File: src/rtl/sysu_pkg.sv
// Constants and types shared by the systolic-unit result drain logic.
package sysu_pkg;
  localparam int WL = 32;

  localparam logic [31:0] FP_ONE   = 32'h3F800000;
  localparam logic [31:0] FP_THREE = 32'h40400000;

  typedef enum logic {
    COLLECT = 1'b0,
    DRAIN   = 1'b1
  } collect_state_t;
endpackage

File: src/rtl/sysu_result_slot.sv
// One PE result slot: a holding register and its pending bit. It pulses
// overflow_o when a result arrives for a slot that is still occupied.
module sysu_result_slot #(
  parameter int WL = sysu_pkg::WL
) (
  input  logic          clk,
  input  logic          rst,
  input  logic          ena,
  input  logic          capture_i,
  input  logic [WL-1:0] value_i,
  input  logic          unload_i,
  output logic [WL-1:0] slot_val_o,
  output logic          pend_o,
  output logic          overflow_o
);
  logic [WL-1:0] val_q;
  logic          pend_q;
  logic          capture;

  assign capture    = ena && capture_i;
  // A slot being unloaded on this edge is free again, so the capture is not a drop.
  assign overflow_o = capture && pend_q && !unload_i;
  assign slot_val_o = val_q;
  assign pend_o     = pend_q;

  always_ff @(posedge clk) begin
    if (rst) begin
      val_q  <= '0;
      pend_q <= 1'b0;
    end else if (capture && (!pend_q || unload_i)) begin
      val_q  <= value_i;
      pend_q <= 1'b1;
    end else if (unload_i) begin
      pend_q <= 1'b0;
    end
  end
endmodule

File: src/rtl/sysu_result_collector.sv
// Collects one result per PE, then streams the row out in ascending PE order
// over a valid/ready interface.
module sysu_result_collector #(
  parameter int WL  = sysu_pkg::WL,
  parameter int NPE = 4,
  parameter int IW  = $clog2(NPE)
) (
  input  logic              clk,
  input  logic              rst,
  input  logic              ena,
  input  logic [NPE-1:0]    resultvalid,
  input  logic [NPE*WL-1:0] resultvalue,
  output logic [WL-1:0]     outvalue,
  output logic              outvalid,
  input  logic              outready,
  output logic [IW-1:0]     outindex,
  output logic              outlast,
  output logic              busy,
  output logic              overflow
);
  import sysu_pkg::*;

  localparam logic [IW-1:0] LAST_IDX = IW'(NPE - 1);

  collect_state_t state_q, state_d;
  logic [WL-1:0]  out_value_q, out_value_d;
  logic           out_valid_q, out_valid_d;
  logic [IW-1:0]  out_index_q, out_index_d;
  logic           overflow_q;

  logic [NPE-1:0] unload;
  logic [NPE-1:0] pend;
  logic [NPE-1:0] ovf_pulse;
  logic [WL-1:0]  slot_val [NPE];
  logic [IW-1:0]  next_index;
  logic           handshake;

  genvar gi;
  generate
    for (gi = 0; gi < NPE; gi++) begin : g_slot
      sysu_result_slot #(.WL(WL)) u_slot (
        .clk        (clk),
        .rst        (rst),
        .ena        (ena),
        .capture_i  (resultvalid[gi]),
        .value_i    (resultvalue[gi*WL +: WL]),
        .unload_i   (unload[gi]),
        .slot_val_o (slot_val[gi]),
        .pend_o     (pend[gi]),
        .overflow_o (ovf_pulse[gi])
      );
    end
  endgenerate

  assign handshake  = ena && out_valid_q && outready;
  assign next_index = out_index_q + 1'b1;

  always_comb begin
    state_d     = state_q;
    out_value_d = out_value_q;
    out_valid_d = out_valid_q;
    out_index_d = out_index_q;
    unload      = '0;
    if (ena) begin
      case (state_q)
        COLLECT: begin
          if (&pend) begin
            state_d     = DRAIN;
            out_value_d = slot_val[0];
            out_valid_d = 1'b1;
            out_index_d = '0;
            unload[0]   = 1'b1;
          end
        end
        DRAIN: begin
          if (handshake) begin
            if (out_index_q == LAST_IDX) begin
              out_valid_d = 1'b0;
              state_d     = COLLECT;
            end else begin
              out_value_d        = slot_val[next_index];
              out_index_d        = next_index;
              unload[next_index] = 1'b1;
            end
          end
        end
        default: state_d = COLLECT;
      endcase
    end
  end

  always_ff @(posedge clk) begin
    if (rst) begin
      state_q     <= COLLECT;
      out_value_q <= '0;
      out_valid_q <= 1'b0;
      out_index_q <= '0;
      overflow_q  <= 1'b0;
    end else begin
      state_q     <= state_d;
      out_value_q <= out_value_d;
      out_valid_q <= out_valid_d;
      out_index_q <= out_index_d;
      overflow_q  <= overflow_q | (|ovf_pulse);
    end
  end

  assign outvalue = out_value_q;
  assign outvalid = out_valid_q;
  assign outindex = out_index_q;
  assign outlast  = out_valid_q && (out_index_q == LAST_IDX);
  assign busy     = (state_q == DRAIN);
  assign overflow = overflow_q;
endmodule

File: config.mk
export PLATFORM = ihp-sg13g2
export DESIGN_NAME = sysu_result_collector
export DESIGN_NICKNAME = d
export VERILOG_FILES = /design/src/rtl/sysu_pkg.sv /design/src/rtl/sysu_result_slot.sv /design/src/rtl/sysu_result_collector.sv
export SDC_FILE = /design/constraint.sdc
export NUM_CORES = 1
export LEC_CHECK = 0
export BUFFER_PORTS_ARGS = -buffer_cell sg13g2_buf_1
export CAP_MARGIN = 30
export CORE_ASPECT_RATIO = 2
export CORE_MARGIN = 20
export CORE_UTILIZATION = 50
export DETAILED_ROUTE_END_ITERATION = 10
export PLACE_DENSITY = 0.73
export SETUP_SLACK_MARGIN = 0.1
export SYNTH_ARGS = -nofsm -noshare
export SYNTH_HDL_FRONTEND = slang
export SYNTH_HIERARCHICAL = 1
export SYNTH_SLANG_ARGS = --single-unit
File: constraint.sdc
create_clock -name clk -period 2.7 [get_ports clk]
set_clock_uncertainty 0.05 [all_clocks]
set_input_delay 0.135 -clock clk [delete_from_list [all_inputs] [get_ports clk]]
set_output_delay 0.135 -clock clk [all_outputs]
set_load 0.02 [all_outputs]
File: ihp-sg13g2_excerpts/config.mk
# Excerpt of ihp-sg13g2/config.mk
# The design's config.mk overrides what is set with ?=.
export DONT_USE_CELLS += \
sg13g2_lgcp_1 \
sg13g2_sighold \
sg13g2_slgcp_1 \
sg13g2_dfrbp_2
export CORE_MARGIN ?= 17.5
export PLACE_DENSITY ?= 0.65
export MIN_ROUTING_LAYER    ?= Metal2
export MAX_ROUTING_LAYER    ?= Metal5
File: ihp-sg13g2_excerpts/tech.lef
# Excerpt of ihp-sg13g2/lef/sg13g2_tech.lef
LAYER Metal2
  TYPE ROUTING ;
  DIRECTION VERTICAL ;
  PITCH 0.48 ;
  WIDTH 0.20 ;
END Metal2
LAYER Metal3
  TYPE ROUTING ;
  DIRECTION HORIZONTAL ;
  PITCH 0.42 ;
  WIDTH 0.20 ;
END Metal3
LAYER Metal4
  TYPE ROUTING ;
  DIRECTION VERTICAL ;
  PITCH 0.48 ;
  WIDTH 0.20 ;
END Metal4
LAYER Metal5
  TYPE ROUTING ;
  DIRECTION HORIZONTAL ;
  PITCH 0.42 ;
  WIDTH 0.20 ;
END Metal5
# Excerpt of ihp-sg13g2/lef/sg13g2_stdcell.lef
SITE CoreSite
  CLASS CORE ;
  SIZE 0.48 BY 3.78 ;
END CoreSite
File: ihp-sg13g2_excerpts/setRC.tcl
# Excerpt of ihp-sg13g2/setRC.tcl
# kohm/um and pF/um, for estimates until the routed wires are extracted.
set_layer_rc -layer Metal2 -resistance 2.53519E-03 -capacitance 1.69121E-04
set_layer_rc -layer Metal3 -resistance 1.54329E-03 -capacitance 1.82832E-04
set_layer_rc -layer Metal4 -resistance 6.31424E-04 -capacitance 1.66454E-04
set_layer_rc -layer Metal5 -resistance 6.84051E-04 -capacitance 8.57431E-05
set_wire_rc -signal -resistance 2.07259E-03 -capacitance 1.73072E-04
set_wire_rc -clock -resistance 2.48603E-03 -capacitance 1.44812E-04
File: ihp-sg13g2_excerpts/cells.lib
/* Excerpt of the cell library that the flow read, with its values unchanged. Cells: for some kinds
   of gate, the type with the most total area after synthesis of run 1. It also covers part of the
   worst setup path after layout of run 1. Delay tables are given for some arcs of that path, cut to
   the rows and columns near its slews and loads. Of an arc's conditions, only those that set its
   delay on the path are kept. The other tables are samples, cut to their first index points. Other
   cells, attributes and tables are omitted. */
/* ihp-sg13g2/lib/sg13g2_stdcell_typ_1p20V_25C.lib */
library (sg13g2_stdcell_typ_1p20V_25C) {
  delay_model : table_lookup;
  capacitive_load_unit (1,pf);
  leakage_power_unit : "1pW";
  time_unit : "1ns";
  voltage_unit : "1V";
  nom_temperature : 25;
  nom_voltage : 1.2;
  operating_conditions (sg13g2_stdcell_typ_1p20V_25C) {
    process : 1;
    temperature : 25;
    voltage : 1.2;
  }
  lu_table_template (TIMING_DELAY_7x7ds1) {
    variable_1 : input_net_transition;
    variable_2 : total_output_net_capacitance;
  }
  power_lut_template (passive_POWER_7x1ds1) {
    variable_1 : input_transition_time;
  }
  cell (sg13g2_buf_1) {
    area : 7.2576;
    pin (X) {
      direction : "output";
      function : "A";
      timing () {
        related_pin : "A";
        timing_sense : positive_unate;
        timing_type : combinational;
        cell_rise (TIMING_DELAY_7x7ds1) {
          index_1 ("0.0966, 0.174, 0.3294, 0.6408");
          index_2 ("0.039, 0.0648");
          values ( \
            "0.192875, 0.26469", \
            "0.214343, 0.286279", \
            "0.246186, 0.317797", \
            "0.292117, 0.363637" \
          );
        }
      }
    }
    pin (A) {
      direction : "input";
      capacitance : 0.00226339;
    }
  }
  cell (sg13g2_dfrbpq_1) {
    area : 48.9888;
    cell_leakage_power : 510.516;
    pin (Q) {
      direction : "output";
      function : "IQ";
      timing () {
        related_pin : "CLK";
        timing_sense : non_unate;
        timing_type : rising_edge;
        cell_rise (TIMING_DELAY_7x7ds1) {
          index_1 ("0.0186, 0.0966");
          index_2 ("0.0234, 0.039");
          values ( \
            "0.221556, 0.264872", \
            "0.259702, 0.303134" \
          );
        }
      }
    }
    pin (CLK) {
      direction : "input";
      capacitance : 0.00276968;
      internal_power () {
        rise_power (passive_POWER_7x1ds1) {
          index_1 ("0.0186, 0.0966");
          values ( \
            "0.0110468, 0.0106605" \
          );
        }
      }
    }
    pin (D) {
      direction : "input";
      capacitance : 0.00141962;
    }
    pin (RESET_B) {
      direction : "input";
      capacitance : 0.00508666;
    }
    ff (IQ,IQN) {
      clear : "RESET_B'";
      clocked_on : "CLK";
      next_state : "D";
    }
  }
  cell (sg13g2_mux2_1) {
    area : 18.144;
    cell_leakage_power : 246.339;
    pin (X) {
      direction : "output";
      function : "(!S*A0)+(S*A1)";
      timing () {
        related_pin : "S";
        timing_sense : negative_unate;
        timing_type : combinational;
        when : "(A0 * !A1)";
        cell_fall (TIMING_DELAY_7x7ds1) {
          index_1 ("0.0966, 0.174, 0.3294");
          index_2 ("0.001, 0.0234");
          values ( \
            "0.171992, 0.237997", \
            "0.193266, 0.259153", \
            "0.223782, 0.289763" \
          );
        }
      }
    }
    pin (A0) {
      direction : "input";
      capacitance : 0.00278055;
    }
    pin (A1) {
      direction : "input";
      capacitance : 0.00288461;
    }
    pin (S) {
      direction : "input";
      capacitance : 0.00505031;
    }
  }
  cell (sg13g2_nand4_1) {
    area : 10.8864;
    pin (Y) {
      direction : "output";
      function : "!(A*B*C*D)";
      timing () {
        related_pin : "B";
        timing_sense : negative_unate;
        timing_type : combinational;
        cell_fall (TIMING_DELAY_7x7ds1) {
          index_1 ("0.0966, 0.174, 0.3294");
          index_2 ("0.001, 0.0234");
          values ( \
            "0.0971045, 0.281225", \
            "0.115536, 0.311595", \
            "0.142168, 0.366828" \
          );
        }
      }
    }
    pin (A) {
      direction : "input";
      capacitance : 0.00287103;
    }
    pin (B) {
      direction : "input";
      capacitance : 0.00301034;
    }
    pin (C) {
      direction : "input";
      capacitance : 0.00302907;
    }
    pin (D) {
      direction : "input";
      capacitance : 0.00299934;
    }
  }
  cell (sg13g2_nor2_1) {
    area : 7.2576;
    pin (Y) {
      direction : "output";
      function : "!(A+B)";
      timing () {
        related_pin : "B";
        timing_sense : negative_unate;
        timing_type : combinational;
        cell_rise (TIMING_DELAY_7x7ds1) {
          index_1 ("0.174, 0.3294");
          index_2 ("0.001, 0.0234");
          values ( \
            "0.0706742, 0.236449", \
            "0.0875366, 0.294866" \
          );
        }
      }
    }
    pin (A) {
      direction : "input";
      capacitance : 0.00304068;
    }
    pin (B) {
      direction : "input";
      capacitance : 0.00291906;
    }
  }
  cell (sg13g2_nor2b_1) {
    area : 9.072;
    cell_leakage_power : 130.258;
    pin (Y) {
      direction : "output";
      function : "!(A+!B_N)";
    }
    pin (A) {
      direction : "input";
      capacitance : 0.00292348;
    }
    pin (B_N) {
      direction : "input";
      capacitance : 0.00226593;
    }
  }
}
## Word level (Yosys, flattened, before mapping)

Index checks and enable logic that the tools add are counted.

- Bits in read-only memories: 0
- Memories: 0
- Bits in latches: 0
- Logic and storage cells: 99
- Memory bits (writable): 0
- Bits in registers: 169
- Input bits: 136

- Multiply operators: 0
- Divide/modulo/power cells: 0
- $add $sub $neg: 1
- Eq/ne operators: 5
- Mux-type cells: 34
- Magnitude comparators: 3
- Reductions and logical operators: 40
- Bitwise gates (word level): 3
- Shifts and indexed selects: 0

Operators by type and width:

| kind | number |
|---|---|
| 2-to-1 mux 32 bit | 5 |
| binary-select mux 32 bit (select 2 bit) | 1 |
| one-hot mux 32 bit (2 select lines) | 1 |
| logical AND 1 bit | 20 |
| 2-to-1 mux 1 bit | 15 |
| 2-to-1 mux 4 bit | 3 |
| AND reduction 4 bit | 3 |
| logical NOT 1 bit | 8 |
| nonzero test 2 bit | 4 |
| 2-to-1 mux 2 bit | 3 |
| one-hot mux 1 bit (2 select lines) | 3 |
| logical OR 1 bit | 4 |
| inequality test 2 x 1 -> 1 bit, second input constant | 2 |
| inequality test 2 bit, second input constant | 2 |
| one-hot mux 2 bit (2 select lines) | 1 |
| OR reduction 4 bit | 1 |
| >= comparator 3 bit, second input constant | 1 |
| less-than comparator 2 x 3 -> 1 bit, second input constant | 1 |
| 2-to-1 mux 3 bit | 1 |
| inverter 2 -> 3 bit | 1 |
| adder 2 x 1 -> 2 bit, second input constant | 1 |
| demux 1 bit (select 2 bit) | 1 |
| equality test 2 bit, second input constant | 1 |
| >= comparator 2 x 1 -> 1 bit, second input constant | 1 |
| 2 further kinds | 2 |

## Longest topological paths before layout

Gate-level depths: netlist of run 1.

- Depth in word-level cells: 13
- Depth in mapped cells: 10
- Gate-level depth less buffers: 7

## Modules after synthesis

Netlist of run 1, hierarchy kept.

By module, submodules not included:

| module | area an instance (µm²) | seq. area each (µm²) | times used | cells each |
|---|---|---|---|---|
| sysu_result_slot | 3051.8 | 1616.6 | 4 | 146 |
| sysu_result_collector | 4802.6 | 1812.6 | 1 | 324 |

## Least setup slack after synthesis of run 1

Ideal clock, no wire load.

- Kind: register to register
- Start point: reg out_index_q[1] (netlist: outindex[1])
- End point: reg g_slot[3].u_slot.val_q[0]
- Path buffers: 5
- Library setup time: 0.122 ns
- Arrival: 1.237 ns
- Slack: 1.291 ns
- Period minus slack after synthesis: 1.409 ns
- Cell stages (with the launch flop): 11
- Path through: dfrbpq_1 > buf_8 > buf_4 > buf_2 > inv_1 > nor3_1 > nand2b_2 > nor2b_2 > buf_8 > buf_16 > mux2_1

- Longest elaborated chain between the ends: 11
- Elaborated cells between the ends (all ways): 13
- Classes of those cells: add/sub: 1; order compare: 2; eq/ne: 1; mux: 6; reduce/logical: 3

Ends and longest elaborated chain:

| element | line | source |
|---|---|---|
| from (decl) | sysu_result_collector.sv:28 | `logic [IW-1:0] out_index_q, out_index_d;` |
| from (signal assigned) | sysu_result_collector.sv:103 | `out_index_q <= out_index_d;` |
| adder 2 x 1 -> 2 bit | sysu_result_collector.sv:56 | `assign next_index = out_index_q + 1'b1;` |
| less-than comparator 2 x 3 -> 1 bit (not written as such) or >= comparator 2 x 1 -> 1 bit (tied branches) | sysu_result_collector.sv:83 | `unload[next_index] = 1'b1;` |
| logical AND 1 bit (not written as such) | sysu_result_collector.sv:83 |  |
| 2-to-1 mux 1 bit (not written as such) | sysu_result_collector.sv:83 |  |
| demux 1 bit (select 2 bit) | sysu_result_collector.sv:83 |  |
| 2-to-1 mux 4 bit (*) | sysu_result_collector.sv:77 | `if (out_index_q == LAST_IDX) begin` |
| 2-to-1 mux 4 bit (*) | sysu_result_collector.sv:76 | `if (handshake) begin` |
| 2-to-1 mux 3 bit (*) | sysu_result_collector.sv:65 | `case (state_q)` |
| 2-to-1 mux 4 bit (*) | sysu_result_collector.sv:64 | `if (ena) begin` |
| named net unload[3] | sysu_result_collector.sv:31 | `logic [NPE-1:0] unload;` |
| logical OR 1 bit (*) | sysu_result_slot.sv:30 | `end else if (capture && (!pend_q \|\| unload_i)) begin` |
| logical AND 1 bit (*) | sysu_result_slot.sv:30 |  |
| to (signal assigned) | sysu_result_slot.sv:31 | `val_q <= value_i;` |
| to (decl) | sysu_result_slot.sv:16 | `logic [WL-1:0] val_q;` |

Mark *: on every way through the listed nets, which the timed path passes. The rest lies on a longest branch.
A chain may end at the register's enable or synchronous reset.

## Worst setup path in the final report of run 1

- Start point: reg state_q (netlist: busy)
- End point: reg g_slot[2].u_slot.val_q[17]

- Longest elaborated chain between the ends: 4

Ends and longest elaborated chain:

| element | line | source |
|---|---|---|
| from (decl) | sysu_result_collector.sv:25 | `collect_state_t state_q, state_d;` |
| from (signal assigned) | sysu_result_collector.sv:100 | `state_q <= state_d;` |
| 2-to-1 mux 3 bit | sysu_result_collector.sv:65 |  |
| 2-to-1 mux 4 bit | sysu_result_collector.sv:64 |  |
| named net unload[2] | sysu_result_collector.sv:31 |  |
| logical OR 1 bit | sysu_result_slot.sv:30 |  |
| logical AND 1 bit | sysu_result_slot.sv:30 |  |
| to (signal assigned) | sysu_result_slot.sv:31 |  |
| to (decl) | sysu_result_slot.sv:16 |  |

The timed path passes the listed nets, and every way through them passes these cells.

## Cells and area after synthesis of run 1, for the excerpt's cell types

Instances and area:

| cell | number | area (µm²) |
|---|---|---|
| dfrbpq_1 | 169 | 8279.1 |
| mux2_1 | 152 | 2757.9 |
| nor2b_1 | 258 | 2340.6 |
| buf_1 | 45 | 326.6 |
| nor2_1 | 8 | 58.1 |
| nand4_1 | 1 | 10.9 |
| types not in the excerpt (21) | 275 | 3236.8 |
| all cells | 908 | 17009.9 |

## Cell delays on the worst setup path of the routed design of run 1

Loads are pin plus wire capacitance. Wire resistance can move a delay away from a plain table lookup.

- Kind: register to register
- Launch clock arrival: 0.3678 ns

Arcs:

| cell | pins | transitions | input wire delay (ns) | input transition (ns) | output load (pF) | cell delay (ns) |
|---|---|---|---|---|---|---|
| dfrbpq_1 | CLK -> Q | rise -> rise | 0.0000 | 0.0300 | 0.0308 | 0.2476 |
| nand4_1 | B -> Y | rise -> fall | 0.0004 | 0.1306 | 0.0153 | 0.2261 |
| nor2_1 | B -> Y | fall -> rise | 0.0002 | 0.2018 | 0.0071 | 0.1206 |
| and2_1 | B -> X | rise -> rise | 0.0000 | 0.1053 | 0.0025 | 0.1088 |
| nand2b_2 | A_N -> Y | rise -> rise | 0.0000 | 0.0276 | 0.0117 | 0.0884 |
| nor2b_2 | B_N -> Y | rise -> rise | 0.0001 | 0.0406 | 0.0162 | 0.1342 |
| buf_1 | A -> X | rise -> rise | 0.0003 | 0.0986 | 0.0518 | 0.2288 |
| buf_1 | A -> X | rise -> rise | 0.0006 | 0.2156 | 0.0583 | 0.2760 |
| mux2_1 | S -> X | rise -> fall | 0.0015 | 0.2421 | 0.0054 | 0.2197 |

- Arrival: 2.0211 ns
- Data required time: 2.9065 ns
- Slack: 0.8854 ns

==> flow_summary.yaml, run 1 <==
worst_setup_path:
  crit_fanout: 8
  setup.reg_to_reg.worst_slack_ns: 0.89
  crit_path_end_kind: "flip-flop"
  critical_path_cell_count: 8
  critical_path_required_ns: 2.91
  cp_common_cell: "sg13g2_buf_1"
  crit_type: "reg -> reg"
  critical_path.reg2reg.endpoint: "g_slot[2].u_slot/slot_val_o[17]"
  crit_path_max_incr_delay_ns: 0.28
  worst_r2r_startpoint: "busy"
  worstSetupStartpoint: "busy"
  startpoint_type: "flip-flop"
  crit_chain: "nand4_1 > nor2_1 > and2_1 > nand2b_2 > nor2b_2 > buf_1 > buf_1 > mux2_1"
  critPathBufInv: 2
  worst_path_max_delay_cell: "sg13g2_buf_1"
  cp.arrival_ns: 2.02
  cp_top_family: "simple AND/OR/NAND/NOR gates"
  ff2ff_path_depth: 8
placed_design:
  place_congestion: 0.522
  placement.io_buffers: 173
  hpwlAfterDp_um: 25000
  place_ws_ns: 0.849
power:
  report.power.total_mw: 6.65
  power.static_leakage_nw: 831
  ir_drop_mv: 5.34
  power_per_cell_area_nw_per_um2: 293
timing:
  finalHoldViolCount: 0
  fmaxAchievable_mhz: 551
  max-slew-margin-rel_pct: 85.5
  finalSetupViolations: 0
  rsz0062_at_grt: "false"
  pins_over_their_fanout_limit: 1
  final_max_slew_viol_count: 0
  finalWorstSetupSlack_ns: 0.885
  period_share_pct: 67.2
  final_period_demand_of_the_worst_path_ns: 1.81
  setup_total_negative_slack_ns: 0
  slew_at_the_pin_closest_to_its_max_slew_limit_ns: 0.364
floorplanning:
  tapCellCount: 0
  core_region_area_um2: 33400
  ios: 174
  placement_rows: 68
  height_of_the_chip_um: 301
  design.die.area_um2: 51300
  start_util_pct: 50.9
  die_width_um: 170
clock_network:
  h-tree-depth: 5
  tritoncts: "done"
  path_clk_slew_ns: 0.03
  cts.sinks: 169
  cts_resized: 0
  worst_skew_late_latency_ns: 0.38
  clk_path_buf_depth: 3
  cts_setup_buffers: 0
  clk_root_buffer_cell: "sg13g2_buf_8"
  cts_inserted_buffers: 49
logic_synthesis:
  synth_area_um2: 17000
  syn_area_per_cell_um2: 18.7
  ys_top_cells_by_area: "sg13g2_dfrbpq_1 49%, sg13g2_mux2_1 16%, sg13g2_nor2b_1 14%, sg13g2_a21oi_1 3.7%, sg13g2_buf_16 3.2%"
  synthDistinctLibCells: 27
  synth_instances: 908
  cell_type_contributing_the_most_total_cell_area_after_synthesis: "sg13g2_dfrbpq_1"
  yosysWarningCount: 7
  number_of_synthesized_register_bits: 169
  share_of_the_synthesized_area_in_the_top_cell_type_pct: 48.7
  synth_seq_area_share_pct: 48.7
detailed_routing:
  route.vias.total: 7456
  wirelength_um: 33600
  detail_route.iter0.violations: 333
  avgViaCountPerCell: 5.10
  avgRoutedWirePerCell_um: 23.0
  postRouteAntennaNets: 0
  drt_drc_violations_left: 0
  detailedRoute.firstPassIterationCount: 4
global_routing:
  number_of_global_route_vias_before_repair: 8184
  grt_start_max_net_pins: 17
  grt_antenna_before_repair: 0
  global_route_wire_length_before_repair_um: 52500
  globalRoute.totalOverflow: 0
  globalRouteTotalUtil_pct: 8.98
layout:
  post_route_cells_drive_above_1_share_pct: 4.86
  finish.utilization_pct: 68.0
  areaGrowthSynthToFinish_pct: 33.6
  antenna_cells_inserted: 0
  design.final.nets: 1590
  seq_area_um2: 8280
  multiInputGateArea_um2: 7310
  fillers: 1601
min_path:
  hold_path.class: "in -> reg"
  start_point_of_the_worst_min_delay_path: "resultvalue[88]"
  hold_crit_endpoint: "g_slot[2].u_slot/slot_val_o[24]"
  min_path_cells: 3
flow_run:
  drv.max_cap_violation_count: 0
run_status:
  violations: "fanout limit"
  outcome: "finished, violations left"
[cell usage after synthesis]
master             n
sg13g2_and3_1      2
sg13g2_dfrbpq_1  169
sg13g2_buf_16     12
sg13g2_nand4_1     1
sg13g2_a22oi_1     2
sg13g2_and4_1      2
sg13g2_tiehi       5
sg13g2_nand2b_2    4
sg13g2_o21ai_1    33
sg13g2_nor2b_1   258
sg13g2_mux2_2      8
sg13g2_and2_1      1
sg13g2_nor2_1      8
sg13g2_buf_4       3
sg13g2_buf_8       8
sg13g2_inv_1      37
sg13g2_nand2_2     1
sg13g2_nand2b_1   32
sg13g2_nand2_1     6
sg13g2_nor2b_2     4
sg13g2_nor3_1      2
sg13g2_buf_2       9
sg13g2_a21oi_1    70
sg13g2_a221oi_1   33
sg13g2_nor4_1      1
sg13g2_buf_1      45
sg13g2_mux2_1    152
[through the flow]
step,hold WS (ns),area [µm²],instances
floorplan,0.228,18200,1072
global placement,0.240,19000,1273
detailed placement,0.245,19000,1273
CTS,0.00835,22700,1461
global route,0.0172,22700,1461
finish,0.0233,22700,1461
[layer usage]
| metal | global-route usage, % | up-vias | routed length [µm] |
|---|---|---|---|
| Metal5 | 0 | - | 0 |
| Metal4 | 0.0355 | 0 | 337 |
| Metal3 | 14.6 | 78 | 15800 |
| Metal2 | 22.0 | 3261 | 17400 |
| Metal1 | - | 4117 | - |
[worst register-to-register path, stage delays in order, from the launching register on]
cell	delay, ns
sg13g2_dfrbpq_1	0.25
sg13g2_nand4_1	0.23
sg13g2_nor2_1	0.12
sg13g2_and2_1	0.11
sg13g2_nand2b_2	0.09
sg13g2_nor2b_2	0.13
sg13g2_buf_1	0.23
sg13g2_buf_1	0.28
sg13g2_mux2_1	0.22
[logic make-up after synthesis]
family,count (synthesis),share of synthesized area (%)
simple gates,322,17.4
flops,169,48.7
mux,160,17.2
compound gates,138,8.44
buf+inv,114,8.15
other cells,5,0.213
[worst max path at each step]
stage               slack, ns                         endpoint
global route             0.73  g_slot[2].u_slot/slot_val_o[17]
floorplan                1.29   g_slot[3].u_slot/slot_val_o[0]
global placement         0.92  g_slot[2].u_slot/slot_val_o[21]
finish                   0.89  g_slot[2].u_slot/slot_val_o[17]
detailed placement       0.85  g_slot[2].u_slot/slot_val_o[17]
CTS                      0.90  g_slot[2].u_slot/slot_val_o[17]
[report_power, final]
part | internal, mW | switching [mW]
Combinational | 0.316 | 0.182
Sequential | 3.51 | 0.0312
Clock | 1.77 | 0.844
[cell usage in the layout, fill, tap and decap left out]
cell type and instances:
sg13g2_mux2_2 8, sg13g2_nor3_1 2, sg13g2_buf_16 16, sg13g2_and4_1 2, sg13g2_dfrbpq_1 169, sg13g2_nand2_1 6
sg13g2_nand2_2 1, sg13g2_nand2b_1 32, sg13g2_dlygate4sd3_1 130, sg13g2_tiehi 169, sg13g2_nand2b_2 4, sg13g2_o21ai_1 33
sg13g2_buf_1 273, sg13g2_inv_1 46, sg13g2_a22oi_1 2, sg13g2_and3_1 2, sg13g2_nor2b_1 258, sg13g2_a21oi_1 70
sg13g2_mux2_1 152, sg13g2_buf_4 1, sg13g2_nor2_1 8, sg13g2_nor4_1 1, sg13g2_nand4_1 1, sg13g2_and2_1 1
sg13g2_a221oi_1 33, sg13g2_buf_2 4, sg13g2_nor2b_2 4, sg13g2_buf_8 33
[registers in the layout, indices dropped and copies added, names as in the netlist]
register                  flops
overflow                      1
g_slot.u_slot/pend_o          4
outindex                      2
outvalue                     32
outvalid                      1
g_slot.u_slot/slot_val_o    128
busy                          1
[final cells by class]
cell class                      count  area share (%)
Multi-Input combinational cell    620            32.2
Clock buffer                       49            6.62
Clock inverter                      9           0.216
Inverter                           37           0.886
Sequential cell                   169            36.4
Timing Repair Buffer              408            18.3
Tie cell                          169            5.40
[timing repair]
item / CTS / global route
hold buffers: 130 / 0
endpoints found under the setup margin: 0 / 0
endpoints found under the hold margin: 130 / 0
Power figures use the tool's default switching activity.
==> run 2, diff against run 1 <==
- ABC_AREA: not set -> 1
- clock period: 2.7 -> 1.84 ns (I/O delays scaled with it)
==> run 2 against run 1 <==
  * Sequential power up 51%
  * Maximum frequency increased by 19%
  * Largest power group unchanged
  * Via count rose by 23%
  * The flow still finishes with violations (fanout limit)
  * Worst hold slack better by 0.0081 ns
==> flow_summary.yaml, run 2 <==
layout:
  most-common-layout-cells: "317 x sg13g2_nand2_1, 289 x sg13g2_buf_1, 183 x sg13g2_inv_1, 169 x sg13g2_tiehi, 168 x sg13g2_dfrbpq_1"
  layout_commonest_cell: "sg13g2_nand2_1"
  fillers: 1884
  post_route_cells_drive_above_1_share_pct: 7.79
  antenna_cells_inserted: 0
  multiInputGateArea_um2: 8080
  largest_reg_flops: 128
  design.final.nets: 2093
  seq_area_um2: 8280
  finish.utilization_pct: 67.5
  areaGrowthSynthToFinish_pct: 33.4
placed_design:
  hpwlAfterDp_um: 29100
  place_congestion: 0.539
  placement.io_buffers: 173
power:
  power_frac_comb_pct: 10.9
  cell_internal_pwr_mw: 8.42
  power.static_leakage_nw: 889
  power_frac_clock_pct: 37.0
  power_per_cell_area_nw_per_um2: 417
  power_switching_mw: 1.81
  report.power.total_mw: 10.2
  ir_drop_mv: 10.6
  share_seq_of_total_power_pct: 52.1
  sw_share_pct: 17.7
timing:
  final_period_demand_of_the_worst_path_ns: 1.53
  pins_over_their_fanout_limit: 1
  final_max_slew_viol_count: 0
  finalHoldViolCount: 0
  rsz0062_at_grt: "false"
  period_share_pct: 83.2
  max-slew-margin-rel_pct: 90.4
  slew_at_the_pin_closest_to_its_max_slew_limit_ns: 0.240
  finalSetupViolations: 0
  setup_total_negative_slack_ns: 0
  fmaxAchievable_mhz: 653
global_routing:
  grt_antenna_before_repair: 0
  number_of_global_route_vias_before_repair: 9353
  grt_start_max_net_pins: 17
  globalRoute.totalOverflow: 0
  global_route_wire_length_before_repair_um: 58300
  globalRouteTotalUtil_pct: 9.22
floorplanning:
  ios: 174
  core_region_area_um2: 36300
  design.die.area_um2: 54600
  placement_rows: 71
  height_of_the_chip_um: 311
  start_util_pct: 50.6
  tapCellCount: 0
  die_width_um: 176
logic_synthesis:
  synth_seq_area_share_pct: 45.0
  share_of_the_synthesized_area_in_the_top_cell_type_pct: 45.0
  synthFlopType: "sg13g2_dfrbpq_1"
  synthDistinctLibCells: 19
  syn_area_per_cell_um2: 13.3
  synth_instances: 1386
  yosysWarningCount: 7
  synth_area_um2: 18400
  cell_type_contributing_the_most_total_cell_area_after_synthesis: "sg13g2_dfrbpq_1"
  yosys-top-cells-count: "317 x sg13g2_nand2_1, 175 x sg13g2_inv_1, 169 x sg13g2_dfrbpq_1, 167 x sg13g2_nor2b_1, 160 x sg13g2_nand3_1"
  number_of_synthesized_register_bits: 169
  ys_top_cells_by_area: "sg13g2_dfrbpq_1 45%, sg13g2_nand2_1 13%, sg13g2_nor2b_1 8.2%, sg13g2_nand3_1 7.9%, sg13g2_nand2b_1 6.3%"
  most_common_cell_in_the_synthesized_netlist: "sg13g2_nand2_1"
detailed_routing:
  postRouteAntennaNets: 0
  avgRoutedWirePerCell_um: 18.9
  detail_route.iter0.violations: 388
  drt_drc_violations_left: 0
  wirelength_um: 37100
  route.vias.total: 9149
  avgViaCountPerCell: 4.66
  detailedRoute.firstPassIterationCount: 4
worst_setup_path:
  crit_type: "reg -> reg"
  startpoint_type: "flip-flop"
  setup.reg_to_reg.worst_slack_ns: 0.31
  cp.arrival_ns: 1.73
  crit_path_end_kind: "flip-flop"
  critical_path_required_ns: 2.04
  ff2ff_path_depth: 9
  crit_fanout: 8
  worst_r2r_startpoint: "busy"
  worstSetupStartpoint: "busy"
  critPathCapture: "g_slot[1].u_slot/pend_o"
  critical_path.reg2reg.endpoint: "g_slot[1].u_slot/pend_o"
clock_network:
  clk_root_buffer_cell: "sg13g2_buf_8"
  clk_path_buf_depth: 3
  h-tree-depth: 5
  cts_inserted_buffers: 49
  tritoncts: "done"
  path_clk_slew_ns: 0.03
  cts.sinks: 169
  cts_setup_buffers: 0
  worst_skew_late_latency_ns: 0.37
flow_run:
  drv.max_cap_violation_count: 0
run_status:
  violations: "fanout limit"
  outcome: "finished, violations left"
min_path:
  hold_path.class: "in -> reg"
[run 2: cell types whose count changed in the layout (fill, tap and decap cells not counted), moves of 9 or more]
cell and change:
sg13g2_nand2_1 +311, sg13g2_nand3_1 +160, sg13g2_mux2_1 -152, sg13g2_inv_1 +137, sg13g2_nand2b_1 +96, sg13g2_nor2b_1 -91, sg13g2_nor2_1 +77, sg13g2_a21oi_1 -62
sg13g2_nand2_2 +59, sg13g2_a221oi_1 -33, sg13g2_o21ai_1 -31, sg13g2_nor2_2 +24, sg13g2_buf_1 +16, sg13g2_buf_2 +9
[run 2: worst min path at each step]
| stage | start | end | slack (ns) | cells past startpoint |
|---|---|---|---|---|
| after floorplan | rst | g_slot[0].u_slot/pend_o | 0.09 | 1 |
| after global placement | rst | overflow | 0.23 | 2 |
| after detailed placement | rst | g_slot[1].u_slot/pend_o | 0.25 | 2 |
| after CTS | resultvalid[1] | g_slot[1].u_slot/slot_val_o[16] | 0.007 | 6 |
| after global routing | resultvalid[1] | g_slot[1].u_slot/slot_val_o[13] | 0.02 | 6 |
| final | resultvalid[1] | g_slot[1].u_slot/slot_val_o[16] | 0.03 | 6 |
[run 2: cell type report]
cell class,count,share of cell area [%]
clock inverters,9,0.200
tie cells,169,5.00
clock buffers,49,6.13
multi-input cells,954,32.9
repair buffers,435,17.9
inverters,179,4.07
flip-flops and latches,169,33.8
[run 2: critical path, cell delays in order, from the launching register on]
cell                  delay (ns)
sg13g2_dfrbpq_2             0.23
sg13g2_inv_2                0.07
sg13g2_nor3_1               0.16
sg13g2_inv_1                0.11
sg13g2_nor2_1               0.07
sg13g2_inv_1                0.05
sg13g2_nand2_2              0.04
sg13g2_buf_1                0.15
sg13g2_a21oi_1              0.09
sg13g2_dlygate4sd3_1        0.39
[run 2: power groups by stage]
stage                     Sequential (mW)  Clock [mW]  Combinational [mW]
after floorplan                      5.37           0               0.699
after global placement               5.36           0               0.923
after detailed placement             5.37           0               0.939
after CTS                            5.33        3.83                1.11
after global routing                 5.34        3.99                1.25
final                                5.33        3.79                1.12
[run 2: cell families after synthesis]
| family | Yosys count | synth area share (%) |
|---|---|---|
| DFF | 169 | 45.0 |
| and+or+nand+nor | 944 | 43.5 |
| other | 5 | 0.197 |
| AOI/OAI and AO/OA | 10 | 0.493 |
| buffers and inverters | 258 | 10.8 |
[run 2: metrics by stage]
| stage | hold slack (ns) | instances | worst slack [ns] | cell area (µm²) |
|---|---|---|---|---|
| final | 0.0314 | 1964 | 0.310 | 24500 |
| after floorplan | 0.0947 | 1550 | 0.498 | 19600 |
| after CTS | 0.00725 | 1964 | 0.178 | 24500 |
| after detailed placement | 0.246 | 1774 | 0.194 | 20800 |
| after global routing | 0.0235 | 1964 | 0.120 | 24500 |
| after global placement | 0.228 | 1773 | 0.353 | 20800 |
[run 2: per-layer routing]
metal / wire (µm) / up-vias / global-route usage (%)
Metal1: - / 5259 / -
Metal5: 0 / - / 0
Metal4: 1280 / 0 / 0.417
Metal3: 15000 / 170 / 13.2
Metal2: 20900 / 3720 / 24.6
[run 2: timing repair]
action,in CTS,in global routing
endpoints found under the setup margin,0,17
resized for setup,0,3
hold buffers,132,0
hold endpoints to repair,132,0
==> run 3, diff against run 2 <==
- ABC_AREA: 1 -> 0
- clock period: 1.84 -> 1.5 ns (I/O delays scaled with it)
==> run 3 against run 2 <==
  * The flow still finishes with violations (fanout limit)
  * Clock power increased by 23%
  * Combinational power down 13%
  * Cell count shrank 23%
  * Maximum frequency is 9.9% higher
  * Clock-buffer cell count unchanged
  * Register-to-register slack got worse by 0.20 ns
  * Power rose by 17%
  * Critical path type unchanged
==> flow_summary.yaml, run 3 (same netlist as run 1, synthesis figures left out) <==
run_status:
  outcome: "finished, violations left"
  violations: "fanout limit"
floorplanning:
  die_width_um: 170
  design.die.area_um2: 51300
  tapCellCount: 0
  placement_rows: 68
  start_util_pct: 50.9
  height_of_the_chip_um: 301
  ios: 174
  core_region_area_um2: 33400
layout:
  finish.utilization_pct: 70.3
  finalInstanceArea_um2: 23500
  fillers: 1484
  layout_commonest_cell: "sg13g2_buf_1"
  antenna_cells_inserted: 0
  design.final.nets: 1647
  post_route_cells_drive_above_1_share_pct: 7.38
  largest_reg_flops: 128
  most-common-layout-cells: "290 x sg13g2_buf_1, 257 x sg13g2_nor2b_1, 169 x sg13g2_tiehi, 168 x sg13g2_dfrbpq_1, 152 x sg13g2_mux2_1"
  areaGrowthSynthToFinish_pct: 38.2
detailed_routing:
  avgViaCountPerCell: 5.02
  drt_drc_violations_left: 0
  route.vias.total: 7614
  detail_route.iter0.violations: 307
  wl_metal4_um: 255
  wl_metal3_um: 15800
  routedLengthmetal2_um: 18000
  detailedRoute.firstPassIterationCount: 4
  postRouteAntennaNets: 0
  wirelength_um: 34100
  avgRoutedWirePerCell_um: 22.4
worst_setup_path:
  crit_path_max_incr_delay_ns: 0.19
  crit_chain: "nand4_1 > buf_1 > nor2_2 > and2_1 > nand2b_2 > nor2b_2 > buf_2 > buf_8 > mux2_2"
  critical_path_cell_count: 9
  cp_top_family: "simple AND/OR/NAND/NOR gates"
  worst_r2r_startpoint: "outvalid"
  critical_path_required_ns: 1.70
  worst_path_max_delay_cell: "sg13g2_dfrbpq_1"
  setup.reg_to_reg.worst_slack_ns: 0.11
  ff2ff_path_depth: 9
  crit_type: "reg -> reg"
  crit_path_end_kind: "flip-flop"
  critPathBufInv: 3
  worstSetupStartpoint: "outvalid"
  cp.arrival_ns: 1.59
  startpoint_type: "flip-flop"
  crit_fanout: 8
timing:
  rsz0062_at_grt: "true"
  fmaxAchievable_mhz: 718
  period_share_pct: 92.8
  finalSetupViolations: 0
  max-slew-margin-rel_pct: 91.0
  pins_over_their_fanout_limit: 1
  final_period_demand_of_the_worst_path_ns: 1.39
  finalHoldViolCount: 0
  final_max_slew_viol_count: 0
  setup_total_negative_slack_ns: 0
  slew_at_the_pin_closest_to_its_max_slew_limit_ns: 0.227
placed_design:
  dpl_cell_area_um2: 19500
  placement.io_buffers: 173
  hpwlAfterDp_um: 25500
  place_congestion: 0.523
power:
  power_frac_clock_pct: 38.8
  share_seq_of_total_power_pct: 53.1
  power.static_leakage_nw: 809
  power_frac_comb_pct: 8.1
  cell_internal_pwr_mw: 10.1
  power_per_cell_area_nw_per_um2: 511
  power_switching_mw: 1.88
  sw_share_pct: 15.7
  ir_drop_mv: 4.89
min_path:
  start_point_of_the_worst_min_delay_path: "ena"
  min_path_cells: 3
  hold_path.class: "in -> reg"
flow_run:
  drv.max_cap_violation_count: 0
clock_network:
  clk_path_buf_depth: 3
  h-tree-depth: 5
  clk_root_buffer_cell: "sg13g2_buf_8"
  cts.sinks: 169
  path_clk_slew_ns: 0.03
  worst_skew_late_latency_ns: 0.37
  tritoncts: "done"
  cts_inserted_buffers: 49
global_routing:
  globalRoute.totalOverflow: 0
  grt_start_max_net_pins: 17
  global_route_wire_length_before_repair_um: 52300
  globalRouteTotalUtil_pct: 8.92
  number_of_global_route_vias_before_repair: 8136
  grt_antenna_before_repair: 0
==> run 3: metal layers <==
metal | global-route usage, % | up-vias | share of wire [%]
Metal5 | 0 | - | 0
Metal4 | 0 | 0 | 0.75
Metal3 | 14.4 | 65 | 46
Metal2 | 22.0 | 3321 | 53
Metal1 | - | 4228 | -
==> run 3: repair_timing <==
item	4_1_cts	5_1_grt
resized for setup	2	30
hold buffers	133	0
endpoints found under the hold margin	134	0
endpoints found under the setup margin	19	110
setup buffers	0	23
pin swaps	0	3
==> run 3: final cells by class <==
cell class	instances	area, µm²	area share, %
clock inverters	9	49.0	0.208
clock buffers	49	1500	6.40
flip-flops and latches	169	8280	35.2
repair buffers	465	4920	20.9
tie cells	169	1230	5.22
multi-input cells	620	7320	31.1
inverters	37	201	0.857
==> run 3: through the flow <==
| stage | hold WS [ns] | instances | power (mW) | worst slack [ns] |
|---|---|---|---|---|
| global placement | 0.237 | 1304 | 7.13 | 0.111 |
| detailed placement | 0.240 | 1304 | 7.14 | 0.0893 |
| CTS | 0.0115 | 1495 | 12.0 | 0.111 |
| global route | 0.0118 | 1518 | 12.4 | 0.0393 |
| finish | 0.0440 | 1518 | 12.0 | 0.108 |
| floorplan | 0.168 | 1072 | 6.99 | 0.139 |
==> run 3: worst paths after layout <==
check	to
setup / recovery	g_slot[2].u_slot/slot_val_o[23]
hold reg to reg	outvalue[17]
setup reg to reg	g_slot[2].u_slot/slot_val_o[23]
hold / removal	outvalid
==> run 3: tightest hold or removal path: stages <==
cell	delay, ns
sg13g2_buf_1	0.11
sg13g2_and3_1	0.16
sg13g2_a221oi_1	0.08
==> run 3: power groups by stage <==
stage / Sequential [mW] / Clock [mW] / Combinational (mW)
2_1_floorplan: 6.41 / 0 / 0.585
3_3_place_gp: 6.43 / 0 / 0.698
3_5_place_dp: 6.43 / 0 / 0.709
4_1_cts: 6.38 / 4.72 / 0.922
5_1_grt: 6.39 / 4.92 / 1.05
6_report: 6.38 / 4.67 / 0.969
